<file path="src/rtl/loader_pkg.sv">
// loader_pkg
// Shared definitions for the instruction-memory boot loader:
//   state_t   - loader FSM states
//   SYNC_BYTE - byte that opens every frame
//   LEN_W     - width of the word-count field in the frame header
// No ports (package).
package loader_pkg;

    typedef enum logic [2:0] {
        IDLE,
        LEN_LO,
        LEN_HI,
        DATA,
        CSUM,
        RUN,
        ERROR
    } state_t;

    localparam logic [7:0] SYNC_BYTE = 8'hA5;
    localparam int         LEN_W     = 16;

endpackage

</file>
<file path="src/rtl/loader_word_pack.sv">
// loader_word_pack
// Packs a byte stream little-endian into 32-bit words. The first byte of a
// word lands in bits [7:0], the fourth in bits [31:24]. The completed word
// is copied into an output register that holds until the next word is done,
// so downstream logic can present it as a stable write-data bus.
// Ports:
//   clock       in   1   clock, rising edge
//   reset       in   1   synchronous, active-high reset
//   clear       in   1   discard any partial word, restart at byte 0
//   byte_strobe in   1   byte_in is a data byte to pack this cycle
//   byte_in     in   8   data byte
//   word        out  32  last completed word (holds between completions)
//   byte_cnt    out  2   position of the next byte within the word
//   word_ready  out  1   one-cycle pulse the cycle after a word completes
module loader_word_pack (
    input  logic        clock,
    input  logic        reset,
    input  logic        clear,
    input  logic        byte_strobe,
    input  logic [7:0]  byte_in,
    output logic [31:0] word,
    output logic [1:0]  byte_cnt,
    output logic        word_ready
);

    logic [31:0] shreg;

    // Bytes shift in from the top so that after four strobes the first byte
    // has moved down to [7:0]. The fourth byte bypasses the shift register
    // and goes straight into the held output word.
    always_ff @(posedge clock) begin
        if (reset) begin
            shreg      <= '0;
            byte_cnt   <= '0;
            word       <= '0;
            word_ready <= 1'b0;
        end else begin
            word_ready <= 1'b0;
            if (clear) begin
                shreg    <= '0;
                byte_cnt <= '0;
            end else if (byte_strobe) begin
                shreg    <= {byte_in, shreg[31:8]};
                byte_cnt <= byte_cnt + 2'd1;
                if (byte_cnt == 2'd3) begin
                    word       <= {byte_in, shreg[31:8]};
                    word_ready <= 1'b1;
                end
            end
        end
    end

endmodule

</file>
<file path="src/rtl/imem_boot_loader.sv">
// imem_boot_loader
// Byte-stream program loader in front of the RV32 core's instruction memory.
// Frame: 0xA5, LEN_LO, LEN_HI (word count N), then 4*N data bytes LSB first.
// Words are written to the instruction memory one at a time, and the core is
// held in reset until the whole image has landed.
// Optional build macro: LOADER_CSUM_EN adds a trailing checksum byte (sum
// mod 256 of the data bytes) that must match before the core is released.
// Ports:
//   clock      in   1      clock, rising edge
//   reset      in   1      synchronous, active-high reset
//   rx_data    in   8      incoming byte
//   rx_valid   in   1      rx_data valid
//   rx_ready   out  1      byte accepted when rx_valid & rx_ready
//   mem_we     out  1      one-cycle instruction-memory write strobe
//   mem_addr   out  WIDTH  word index being written
//   mem_data   out  WIDTH  packed word being written
//   cpu_reset  out  1      core reset, low only once the image is loaded
//   load_done  out  1      image loaded, core running
//   load_err   out  1      frame rejected (too long, timeout, bad checksum)
module imem_boot_loader #(
    parameter int WIDTH          = 32,
    parameter int IMEM_DEPTH     = 512,
    parameter int TIMEOUT_CYCLES = 100000
) (
    input  logic             clock,
    input  logic             reset,
    input  logic [7:0]       rx_data,
    input  logic             rx_valid,
    output logic             rx_ready,
    output logic             mem_we,
    output logic [WIDTH-1:0] mem_addr,
    output logic [WIDTH-1:0] mem_data,
    output logic             cpu_reset,
    output logic             load_done,
    output logic             load_err
);

    import loader_pkg::*;

    localparam int                 TO_W    = $clog2(TIMEOUT_CYCLES + 1);
    localparam logic [TO_W-1:0]    TO_LAST = TO_W'(TIMEOUT_CYCLES - 1);
    localparam int                 DEPTH_W = LEN_W + 1;
    localparam logic [DEPTH_W-1:0] DEPTH_L = DEPTH_W'(IMEM_DEPTH);

`ifdef LOADER_CSUM_EN
    localparam state_t DONE_STATE = CSUM;
`else
    localparam state_t DONE_STATE = RUN;
`endif

    state_t           state, next_state;
    logic [LEN_W-1:0] len_q;
    logic [LEN_W-1:0] word_idx;
    logic [TO_W-1:0]  timeout_cnt;

    logic             accept;
    logic [LEN_W-1:0] len_full;
    logic             len_too_big;
    logic             timed_state;
    logic             timeout_hit;
    logic             byte_strobe;
    logic             pack_clear;
    logic             last_byte;
    logic [31:0]      packed_word;
    logic [1:0]       byte_cnt;
    logic             word_ready;

`ifdef LOADER_CSUM_EN
    logic [7:0]       csum_q;
`endif

    assign rx_ready    = !reset;
    assign accept      = rx_valid && rx_ready;
    assign len_full    = {rx_data, len_q[7:0]};
    assign len_too_big = {1'b0, len_full} > DEPTH_L;
    assign timed_state = (state == LEN_LO) || (state == LEN_HI) ||
                         (state == DATA)   || (state == CSUM);
    assign timeout_hit = timed_state && !accept && (timeout_cnt == TO_LAST);
    assign byte_strobe = accept && (state == DATA);
    assign pack_clear  = (state != DATA);
    // Fourth byte of the final word: the FSM leaves DATA on this edge while
    // the write itself appears on mem_we in the following cycle.
    assign last_byte   = byte_strobe && (byte_cnt == 2'd3) &&
                         (word_idx == len_q - LEN_W'(1));

    loader_word_pack u_pack (
        .clock      (clock),
        .reset      (reset),
        .clear      (pack_clear),
        .byte_strobe(byte_strobe),
        .byte_in    (rx_data),
        .word       (packed_word),
        .byte_cnt   (byte_cnt),
        .word_ready (word_ready)
    );

    assign mem_we   = word_ready;
    assign mem_data = WIDTH'(packed_word);

    // State register.
    always_ff @(posedge clock) begin
        if (reset) begin
            state <= IDLE;
        end else begin
            state <= next_state;
        end
    end

    // Next-state logic. A timeout overrides whatever the byte decode chose,
    // but it can only fire in a cycle where no byte was accepted.
    always_comb begin
        next_state = state;
        case (state)
            IDLE: begin
                if (accept && rx_data == SYNC_BYTE) next_state = LEN_LO;
            end
            LEN_LO: begin
                if (accept) next_state = LEN_HI;
            end
            LEN_HI: begin
                if (accept) begin
                    if (len_too_big)           next_state = ERROR;
                    else if (len_full == '0)   next_state = DONE_STATE;
                    else                       next_state = DATA;
                end
            end
            DATA: begin
                if (last_byte) next_state = DONE_STATE;
            end
`ifdef LOADER_CSUM_EN
            CSUM: begin
                if (accept) next_state = (rx_data == csum_q) ? RUN : ERROR;
            end
`endif
            RUN, ERROR: begin
                if (accept && rx_data == SYNC_BYTE) next_state = LEN_LO;
            end
            default: next_state = IDLE;
        endcase
        if (timeout_hit) next_state = ERROR;
    end

    // Status outputs decoded from the current state.
    always_comb begin
        load_done = (state == RUN);
        load_err  = (state == ERROR);
    end

    // Length latch, word index, write address, idle timeout and core reset.
    // cpu_reset stays high through the cycle in which RUN is first entered,
    // so the core is released only after the final write has been issued;
    // on a reload it rises as soon as the FSM leaves RUN.
    always_ff @(posedge clock) begin
        if (reset) begin
            len_q       <= '0;
            word_idx    <= '0;
            mem_addr    <= '0;
            timeout_cnt <= '0;
            cpu_reset   <= 1'b1;
        end else begin
            cpu_reset <= (state != RUN) || (next_state != RUN);

            if (accept && state == LEN_LO) len_q[7:0]  <= rx_data;
            if (accept && state == LEN_HI) begin
                len_q[15:8] <= rx_data;
                word_idx    <= '0;
            end

            if (byte_strobe && byte_cnt == 2'd3) begin
                mem_addr <= WIDTH'(word_idx);
                word_idx <= word_idx + LEN_W'(1);
            end

            if (!timed_state || accept) timeout_cnt <= '0;
            else                        timeout_cnt <= timeout_cnt + TO_W'(1);
        end
    end

`ifdef LOADER_CSUM_EN
    // Running sum of data bytes only; restarted when the length completes.
    always_ff @(posedge clock) begin
        if (reset) begin
            csum_q <= '0;
        end else if (accept && state == LEN_HI) begin
            csum_q <= '0;
        end else if (byte_strobe) begin
            csum_q <= csum_q + rx_data;
        end
    end
`endif

endmodule

</file>
<file path="config.mk">
export PLATFORM = ihp-sg13g2
export DESIGN_NAME = imem_boot_loader
export DESIGN_NICKNAME = d
export VERILOG_FILES = /design/src/rtl/loader_pkg.sv /design/src/rtl/loader_word_pack.sv /design/src/rtl/imem_boot_loader.sv
export SDC_FILE = /design/constraint.sdc
export NUM_CORES = 1
export LEC_CHECK = 0
export BUFFER_PORTS_ARGS = -buffer_cell sg13g2_buf_2
export CAP_MARGIN = 30
export CORE_ASPECT_RATIO = 0.5
export CORE_UTILIZATION = 58
export CTS_CLUSTER_DIAMETER = 200
export CTS_CLUSTER_SIZE = 6
export DETAILED_ROUTE_END_ITERATION = 8
export GPL_ROUTABILITY_DRIVEN = 0
export PLACE_DENSITY = 0.83
export SLEW_MARGIN = 10
export SYNTH_ARGS = -nofsm -noshare
export SYNTH_HDL_FRONTEND = slang
export SYNTH_SLANG_ARGS = --single-unit
</file>
<file path="constraint.sdc">
create_clock -name clock -period 1.74 [get_ports clock]
set_input_delay 0.261 -clock clock [delete_from_list [all_inputs] [get_ports clock]]
set_output_delay 0.261 -clock clock [all_outputs]
set_load 0.02 [all_outputs]
</file>
# Yosys cells after proc, flatten, opt, wreduce, memory -nomap -nowiden
# Index checks and enable logic that the tools add are counted.
op_classes:
  addsub: 4
  n_lt_le_gt_ge: 1
  n_eq_ne: 13
  mux: 11
  bitwise: 2
  n_reduce_logical: 25
op_table:
  columns: ["cell", "count"]
  rows:
  - ["two-way mux 16 bit", 2]
  - ["two-way mux 3 bit", 7]
  - ["adder 17 x 1 -> 17 bit, second input constant", 1]
  - ["equality test 17 bit, second input constant", 1]
  - ["adder 16 x 1 -> 16 bit, second input constant", 1]
  - ["equality test 16 bit", 1]
  - ["> comparator 16 x 10 -> 1 bit, second input constant", 1]
  - ["logical NOT 16 bit", 1]
  - ["subtractor 16 x 1 -> 16 bit, second input constant", 1]
  - ["one-hot mux 3 bit (4 select lines)", 1]
  - ["equality test 3 bit, second input constant", 3]
  - ["logical AND 1 bit", 9]
  - ["equality test 8 bit, second input constant", 1]
  - ["equality test 3 x 2 -> 1 bit, second input constant", 2]
  - ["!= test 3 bit, second input constant", 2]
  - ["OR reduction 3 bit", 2]
  - ["logical OR 1 bit", 5]
  - ["OR reduction 2 bit", 2]
  - ["equality test 3 x 1 -> 1 bit, second input constant", 1]
  - ["logical NOT 1 bit", 3]
  - ["logical NOT 3 bit", 1]
  - ["!= test 3 x 2 -> 1 bit, second input constant", 1]
  - ["AND reduction 3 bit", 1]
  - ["adder 2 x 1 -> 2 bit, second input constant", 1]
  - ["4 further kinds", 5]
word_totals:
  register_bits: 136
  in_bits: 11
  output_inout_bits: 69
  word_cells: 67

# Longest topological paths before layout
# Gate-level depths: netlist of run 1.
logic_depth:
  ltp_word: 10
  mapped_depth: 9
  mapped_depth_nobuf: 7

# Hierarchy
# From an unflattened synthesis of run 1, not the netlist that was laid out.
unflattened:
  cells_unflattened: 734
  area_unflattened_um2: 12250.7
modules_own_cells:
  columns: ["module", "instances", "cells_per_inst", "area_per_inst_um2", "seq_area_each_um2"]
  rows:
  - ["imem_boot_loader", 1, 478, 7292.0, 3380.2]
  - ["loader_word_pack", 1, 256, 4958.8, 2890.3]

# Worst setup path before layout of run 1
# OpenSTA, ideal clock, no wires.
synth_path:
  path_type: "input to register"
  startpoint: "input reset"
  endpoint: "register state[1]"
  setup_time_ps: 119
  arrival_time_ps: 1291
  required_ps: 1621
  setup_slack_ps: 330
  path_stages: 9
  path_buffers: 2
  path_cell_list: "buf_2 > nand3b_1 > or3_1 > buf_2 > inv_2 > nand3_1 > nor4_2 > nand4_1 > a21o_1"
synth_between:
  elab_chain_len: 8
  word_cells_on_any_way: 15
  classes_between: "6 x mux; 9 x reduce/logical"
synth_lines:
  columns: ["element", "line", "rtl"]
  rows:
  - ["from (decl)", "imem_boot_loader.sv:26", "input logic reset,"]
  - ["logical NOT 1 bit", "imem_boot_loader.sv:72", "assign rx_ready = !reset;"]
  - ["logical AND 1 bit", "imem_boot_loader.sv:73", "assign accept = rx_valid && rx_ready;"]
  - ["logical AND 1 bit", "imem_boot_loader.sv:79", "assign byte_strobe = accept && (state == DATA);"]
  - ["logical AND 1 bit (2 in a row)", "imem_boot_loader.sv:83", "assign last_byte = byte_strobe && (byte_cnt == 2'd3) &&"]
  - ["two-way mux 3 bit", "imem_boot_loader.sv:128", "if (last_byte) next_state = DONE_STATE;"]
  - ["one-hot mux 3 bit (4 select lines)", "imem_boot_loader.sv:113", "case (state)"]
  - ["two-way mux 3 bit", "imem_boot_loader.sv:140", "if (timeout_hit) next_state = ERROR;"]
  - ["to (signal assigned)", "imem_boot_loader.sv:105", "state <= next_state;"]
  - ["to (decl)", "imem_boot_loader.sv:51", "state_t state, next_state;"]
# Several ways; a longest one is shown, not always the timed one.
# A chain may end at the register's enable or synchronous reset.

# Worst setup path after layout of run 1
layout_path:
  startpoint: "register len_q[0]"
  endpoint: "register state[1]"
layout_between:
  elab_chain_len: 6
  word_cells_on_any_way: 11
  classes_between: "1 x add/sub; 1 x order compare; 1 x eq/ne; 6 x mux; 2 x reduce/logical"
layout_lines:
  columns: ["element", "line", "rtl"]
  rows:
  - ["from (decl)", "imem_boot_loader.sv:52", "logic [LEN_W-1:0] len_q;"]
  - ["from (signal assigned)", "imem_boot_loader.sv:163", "if (accept && state == LEN_LO) len_q[7:0] <= rx_data;"]
  - ["subtractor 16 x 1 -> 16 bit / logical NOT 16 bit (equally long branches)", "imem_boot_loader.sv:84, imem_boot_loader.sv:123", null]
  - ["equality test 16 bit / two-way mux 3 bit (equally long branches)", "imem_boot_loader.sv:84, imem_boot_loader.sv:123", null]
  - ["logical AND 1 bit / two-way mux 3 bit (equally long branches)", "imem_boot_loader.sv:83, imem_boot_loader.sv:122", null]
  - ["two-way mux 3 bit (on tied branches)", "imem_boot_loader.sv:128, imem_boot_loader.sv:121", null]
  - ["one-hot mux 3 bit (4 select lines) *", "imem_boot_loader.sv:113", null]
  - ["two-way mux 3 bit *", "imem_boot_loader.sv:140", null]
# Every way passes the cells marked *; elsewhere a longest branch is shown, timed or not.

==> results of run 1 <==
-- stage by stage --
stage	setup WS [ps]	power (W)	util (%)
detailed placement	168	0.00413	67.0
global placement	249	0.00412	67.0
global route	27.0	0.00812	74.6
finish	125	0.00793	74.6
floorplan	330	0.00410	-
CTS	138	0.00793	74.6
-- worst register-to-register path: cells and delay by family (launching register included) --
family	cells	stage delay (ps)
buffers and inverters	1	210
xor gates and xnor gates	1	140
and+or+nand+nor	4	760
DFF	1	220
AOI/OAI and AO/OA	1	160
-- per-layer routing --
metal   part of all wire, %  vias up
Metal5                    0        -
Metal1                    -     2897
Metal3                   40      190
Metal2                   55     2462
Metal4                  4.6        0
-- cells in the mapped netlist (all sizes together) --
cell type  number  area share (%)
nand2         144             8.8
tielo           1           0.061
or2             4            0.31
mux2            2            0.31
or4             3            0.37
nand3b          7            0.75
inv            19            0.89
xnor2          23             2.8
buf            74             5.0
o21ai          15             1.2
a21o            3            0.32
and2            5            0.38
and3            5            0.54
xor2           14             1.7
nand2b          6            0.46
tiehi           1           0.061
or3            12             1.3
nor3           17             1.4
nor4           12             1.6
nand3          13             1.0
and4            3            0.37
a21oi         116             8.9
dfrbpq        128              53
a22oi           2            0.18
nor2b          35             2.7
nand4          13             1.2
a221oi          3            0.37
nor2           64             3.9
-- worst min path at each step --
stage | start | end | slack [ps] | cells after the start
after detailed placement | mem_addr[11]$_SDFFE_PP0P_ | mem_addr[11]$_SDFFE_PP0P_ | 290 | 2
final | rx_data[3] | u_pack.word[27]$_SDFFE_PP0P_ | 120 | 3
after floorplan | u_pack.shreg[8]$_SDFFE_PP0P_ | u_pack.word[0]$_SDFFE_PP0P_ | 270 | 2
after CTS | rx_data[3] | len_q[3]$_SDFFE_PP0P_ | 110 | 3
after global routing | rx_data[3] | u_pack.shreg[27]$_SDFFE_PP0P_ | 130 | 3
after global placement | u_pack.word[26]$_SDFFE_PP0P_ | u_pack.word[26]$_SDFFE_PP0P_ | 290 | 2
-- power by group --
part / internal [W] / switching (W)
Clock: 0.00272 / 0.00110
Combinational: 0.0000196 / 0.000101
Sequential: 0.00399 / 0.000000166
Total: 0.00672 / 0.00120
-- cells by family after synthesis --
family	synth area share [%]
AND/OR/NAND/NOR	25.1
AO/OA/AOI/OAI	10.9
flip-flops	53.1
buffers and inverters	5.91
XOR/XNOR	4.55
multiplexers	0.307
other	0.123
-- final cells by class --
| type | count | area, um^2 | share of cell area [%] |
|---|---|---|---|
| inverters | 19 | 105 | 0.714 |
| multi-input cells | 521 | 4830 | 32.8 |
| clock buffers | 49 | 1500 | 10.2 |
| tie cells | 144 | 1050 | 7.09 |
| repair buffers | 120 | 985 | 6.68 |
| flip-flops and latches | 128 | 6270 | 42.5 |
-- sequential cells by signal, indices dropped and copies added, names as in the netlist --
signal and cells:
u_pack.byte_cnt 2, timeout_cnt 17, cpu_reset 1, len_q 16, u_pack.word 32, u_pack.word_ready 1, state 3, u_pack.shreg 24
mem_addr 16, word_idx 16
==> metrics, run 1 <==
outcome finished with violations; failing checks fanout limit; dpl hpwl 16300 um; Period Utilization, post-route 92.8%; critical path class reg2reg; wl on Metal2 12300 um; dpl cell area 13200 um^2; Critical Path End Type flop; flop2flop setup slack 120 ps; GRT Resource Usage Total 9.41%; CTS clk-pin slew, worst paths 20 ps; IO Port Bufs 63; Slowest Stage Delay on Critical Path 300 ps; drt pass-1 iters 4; crit-path cells nor4_2 > buf_1 > nand3_1 > xnor2_1 > nor4_2 > nand4_1 > a21o_1; non-filler instance count after layout 981; # setup viols final 0; Final ANT Viol Nets 0; buffers and inverters on the worst path 1; crit path time final 1620 ps; Metal3 Use GR 13.5%; area of the mapped netlist 11800 um^2; Routed WL per cell 22.7 um; CTS Buf Count 49; reg2reg start len_q[0]$_SDFFE_PP0P_; clk sinks 128; synth unique cells 34; commonest non-fill, non-tap cell in the layout nand2_1; Area growth, synth to finish 24.8%; n_diodes 0; max_slew headroom 80.9%; chip width 237 um; nets@finish 994; Yosys warning count 1; CTS tree built; worst-case reg-to-reg path depth 7; tap cells 0; crit path max fanout 7; fmax 0.619 GHz; Metal4 wire length 1030 um; vias per cell 5.66; CP max-delay cell nor4_2; htree depth 5; initial antenna violation count 0; post-route cell area 14700 um^2; worst path required time 1980 ps; peak-usage layer in the global routing report Metal2; die height 136 um; Metal2 usage 25.5%; Clock Skew 9.69 ps; Leak Pwr 409 nW; crit-path leading delay family simple AND/OR/NAND/NOR gates; pwr dens 538 nW/um^2; Global Route Metal4 Usage 0.140%; post_cts resized 0; worst flop-to-flop path endpoint state[1]$_SDFF_PP0_; flip-flop and latch count after synthesis 128; WL Metal3 8970 um; maxcap violations 0; CTS root buf buf_8; vias in the first global route 5494; Clock Path Buffers 3; Initial Util 59.8%; Worst Hold Class in2reg; row count 26; Placed Cells 932; Fin Hold WS 123 ps; sequential area share after synthesis 53.1%; drt total wl 22300 um; final-report hold violation count 0; Arr. time, crit path 1860 ps; Vias 5549; Critical Path End state[1]$_SDFF_PP0_; cell mode on critical path nor4_2; share of layout cells above drive strength 1 12.2%; max-slew violations 0; most frequent cells in the layout nand2_1 (144), dfrbpq_1 (128), tiehi (128); first-pass GRT wire length 35600 um; worst-skew pair later-pin latency 370 ps; area of the core 19800 um^2; DRC errors left 0; crit path launch len_q[0]$_SDFFE_PP0P_; largest net degree at the start of global routing 17; Starting DRT DRC Count 432; worst slew pin tran 479 ps; hold buffers post-CTS 0; # Post-CTS Setup Buffers 0; Die ar. 32200 um^2; startpoint types flop; # IOs 80; Worst path depth 7; RSZ-0062 raised after global routing no; Gate Count Post-Synth 744; GRT overflow 0; FILL cells 835; max-fanout violation count 1; setup TNS 0 ps; Synth Area per Inst 15.9 um^2; Max VDD drop 8530 uV
Power figures use the tool's default switching activity.
==> inputs of run 2 (changes only) <==
--- a/config.mk
+++ b/config.mk
@@ -13,8 +13,9 @@
 export CTS_CLUSTER_SIZE = 6
 export DETAILED_ROUTE_END_ITERATION = 8
 export GPL_ROUTABILITY_DRIVEN = 0
-export PLACE_DENSITY = 0.83
+export PLACE_DENSITY = 0.82
 export SLEW_MARGIN = 10
 export SYNTH_ARGS = -nofsm -noshare
 export SYNTH_HDL_FRONTEND = slang
 export SYNTH_SLANG_ARGS = --single-unit
+export TNS_END_PERCENT = 100
==> metrics, run 2 (synthesis gave the netlist of run 1 again) <==
Metal2 usage 26.2%; chip width 237 um; Period Utilization, post-route 91.7%; IO Port Bufs 63; most frequent cells in the layout nand2_1 (144), dfrbpq_1 (128), tiehi (128); Initial Util 59.8%; startpoint types flop; htree depth 5; Area growth, synth to finish 25.2%; outcome finished with violations; largest register by flop count u_pack.word; dpl hpwl 16200 um; CTS tree built; Critical Path End Type flop; area of the core 19800 um^2; worst-case reg-to-reg path depth 6; peak-usage layer in the global routing report Metal2; critical path class reg2reg; Power, Total 0.00793 W; CTS clk-pin slew, worst paths 20 ps; maxcap violations 0; Die ar. 32200 um^2; CTS root buf buf_8; drt total wl 22700 um; hold buffers post-CTS 0; worst slew pin tran 395 ps; GRT overflow 0; Routed WL per cell 23.0 um; Largest regs u_pack.word: 32 flops, u_pack.shreg: 24 flops, timeout_cnt: 17 flops; reg2reg start word_idx[2]$_SDFFE_PP0P_; drt pass-1 iters 4; pwr dens 537 nW/um^2; max-slew violations 0; # IOs 80; Clock Path Buffers 3; Vias 5563; Metal3 Use GR 13.5%; Hold Path Depth 3; first-pass GRT wire length 36000 um; fmax 0.627 GHz; crit path launch word_idx[2]$_SDFFE_PP0P_; max-fanout violation count 1; worst path required time 1980 ps; flop2flop setup slack 140 ps; vias in the first global route 5543; area of the multi-input gates 4830 um^2; n_diodes 0; crit path max fanout 6; vias per cell 5.64; worst flop-to-flop path endpoint word_idx[15]$_SDFFE_PP0P_; # setup viols final 0; clk sinks 128; Largest register FFs 32; tap cells 0; setup TNS 0 ps; register area 6270 um^2; failing checks fanout limit; final worst slack 145 ps; CTS Buf Count 49; Final ANT Viol Nets 0; die height 136 um; GRT Resource Usage Total 9.55%; max_slew headroom 84.3%; worst slack at placement 115 ps; RSZ-0062 raised after global routing no; share of layout cells above drive strength 1 12.4%; Arr. time, crit path 1830 ps; largest net degree at the start of global routing 17; FILL cells 834; Global Route Metal4 Usage 0.0280%; min-delay src rx_data[3]; Critical Path End word_idx[15]$_SDFFE_PP0P_; Worst Hold Class in2reg; DRC errors left 0; commonest non-fill, non-tap cell in the layout nand2_1; Leak Pwr 407 nW; crit path time final 1600 ps; row count 26; nets@finish 999; Clock Skew 9.03 ps; Starting DRT DRC Count 456; final-report hold violation count 0; initial antenna violation count 0; Max VDD drop 8090 uV; worst-skew pair later-pin latency 370 ps
-- run 2: changes by cell type in the layout (fill, tap and decap cells not counted), sizes merged --
cell  previous run  this run
buf            169       174
-- run 2: what timing repair did --
item                       4_1_cts  5_1_grt
setup buffers                    0        2
gates resized for setup          0        0
setup endpoints to repair        0        2
-- run 2: worst min path at each step --
| stage | to |
|---|---|
| 5_1_grt | u_pack.word[26]$_SDFFE_PP0P_ |
| 4_1_cts | u_pack.word[27]$_SDFFE_PP0P_ |
| 3_3_place_gp | mem_addr[9]$_SDFFE_PP0P_ |
| 2_1_floorplan | u_pack.word[0]$_SDFFE_PP0P_ |
| 6_report | u_pack.word[27]$_SDFFE_PP0P_ |
| 3_5_place_dp | mem_addr[9]$_SDFFE_PP0P_ |
-- run 2: report_power, final --
| group | switching [W] | total, W | internal, W |
|---|---|---|---|
| Clock | 0.00111 | 0.00383 | 0.00272 |
| Combinational | 0.000102 | 0.000122 | 0.0000197 |
| Sequential | 0.000000167 | 0.00399 | 0.00399 |
-- run 2: cell type report --
type	instances	share of cell area, %
Tie cell	144	7.07
Sequential cell	128	42.4
Timing Repair Buffer	125	6.97
Inverter	19	0.712
Clock buffer	49	10.2
Multi-Input combinational cell	521	32.7
-- run 2: critical path: stages, from the launching register on --
cell      delay (ps)
dfrbpq_1         260
nand3_1          240
nor4_2           320
nor2b_1          250
and3_1           170
mux2_1           160
a21oi_1           70
-- run 2: routing by layer --
metal	vias to the layer above	wire (um)	part of all wire [%]
Metal4	6	692	3.1
Metal3	159	9010	40
Metal5	-	24	0.11
Metal1	2900	-	-
Metal2	2498	12900	57
-- run 2: metrics by stage --
stage	util (%)	cell area, um^2	cells	hold WS [ps]
floorplan	-	12800	886	271
global placement	67.1	13300	935	278
detailed placement	67.1	13300	935	289
CTS	74.7	14800	984	96.0
global route	74.8	14800	986	116
finish	74.8	14800	986	126
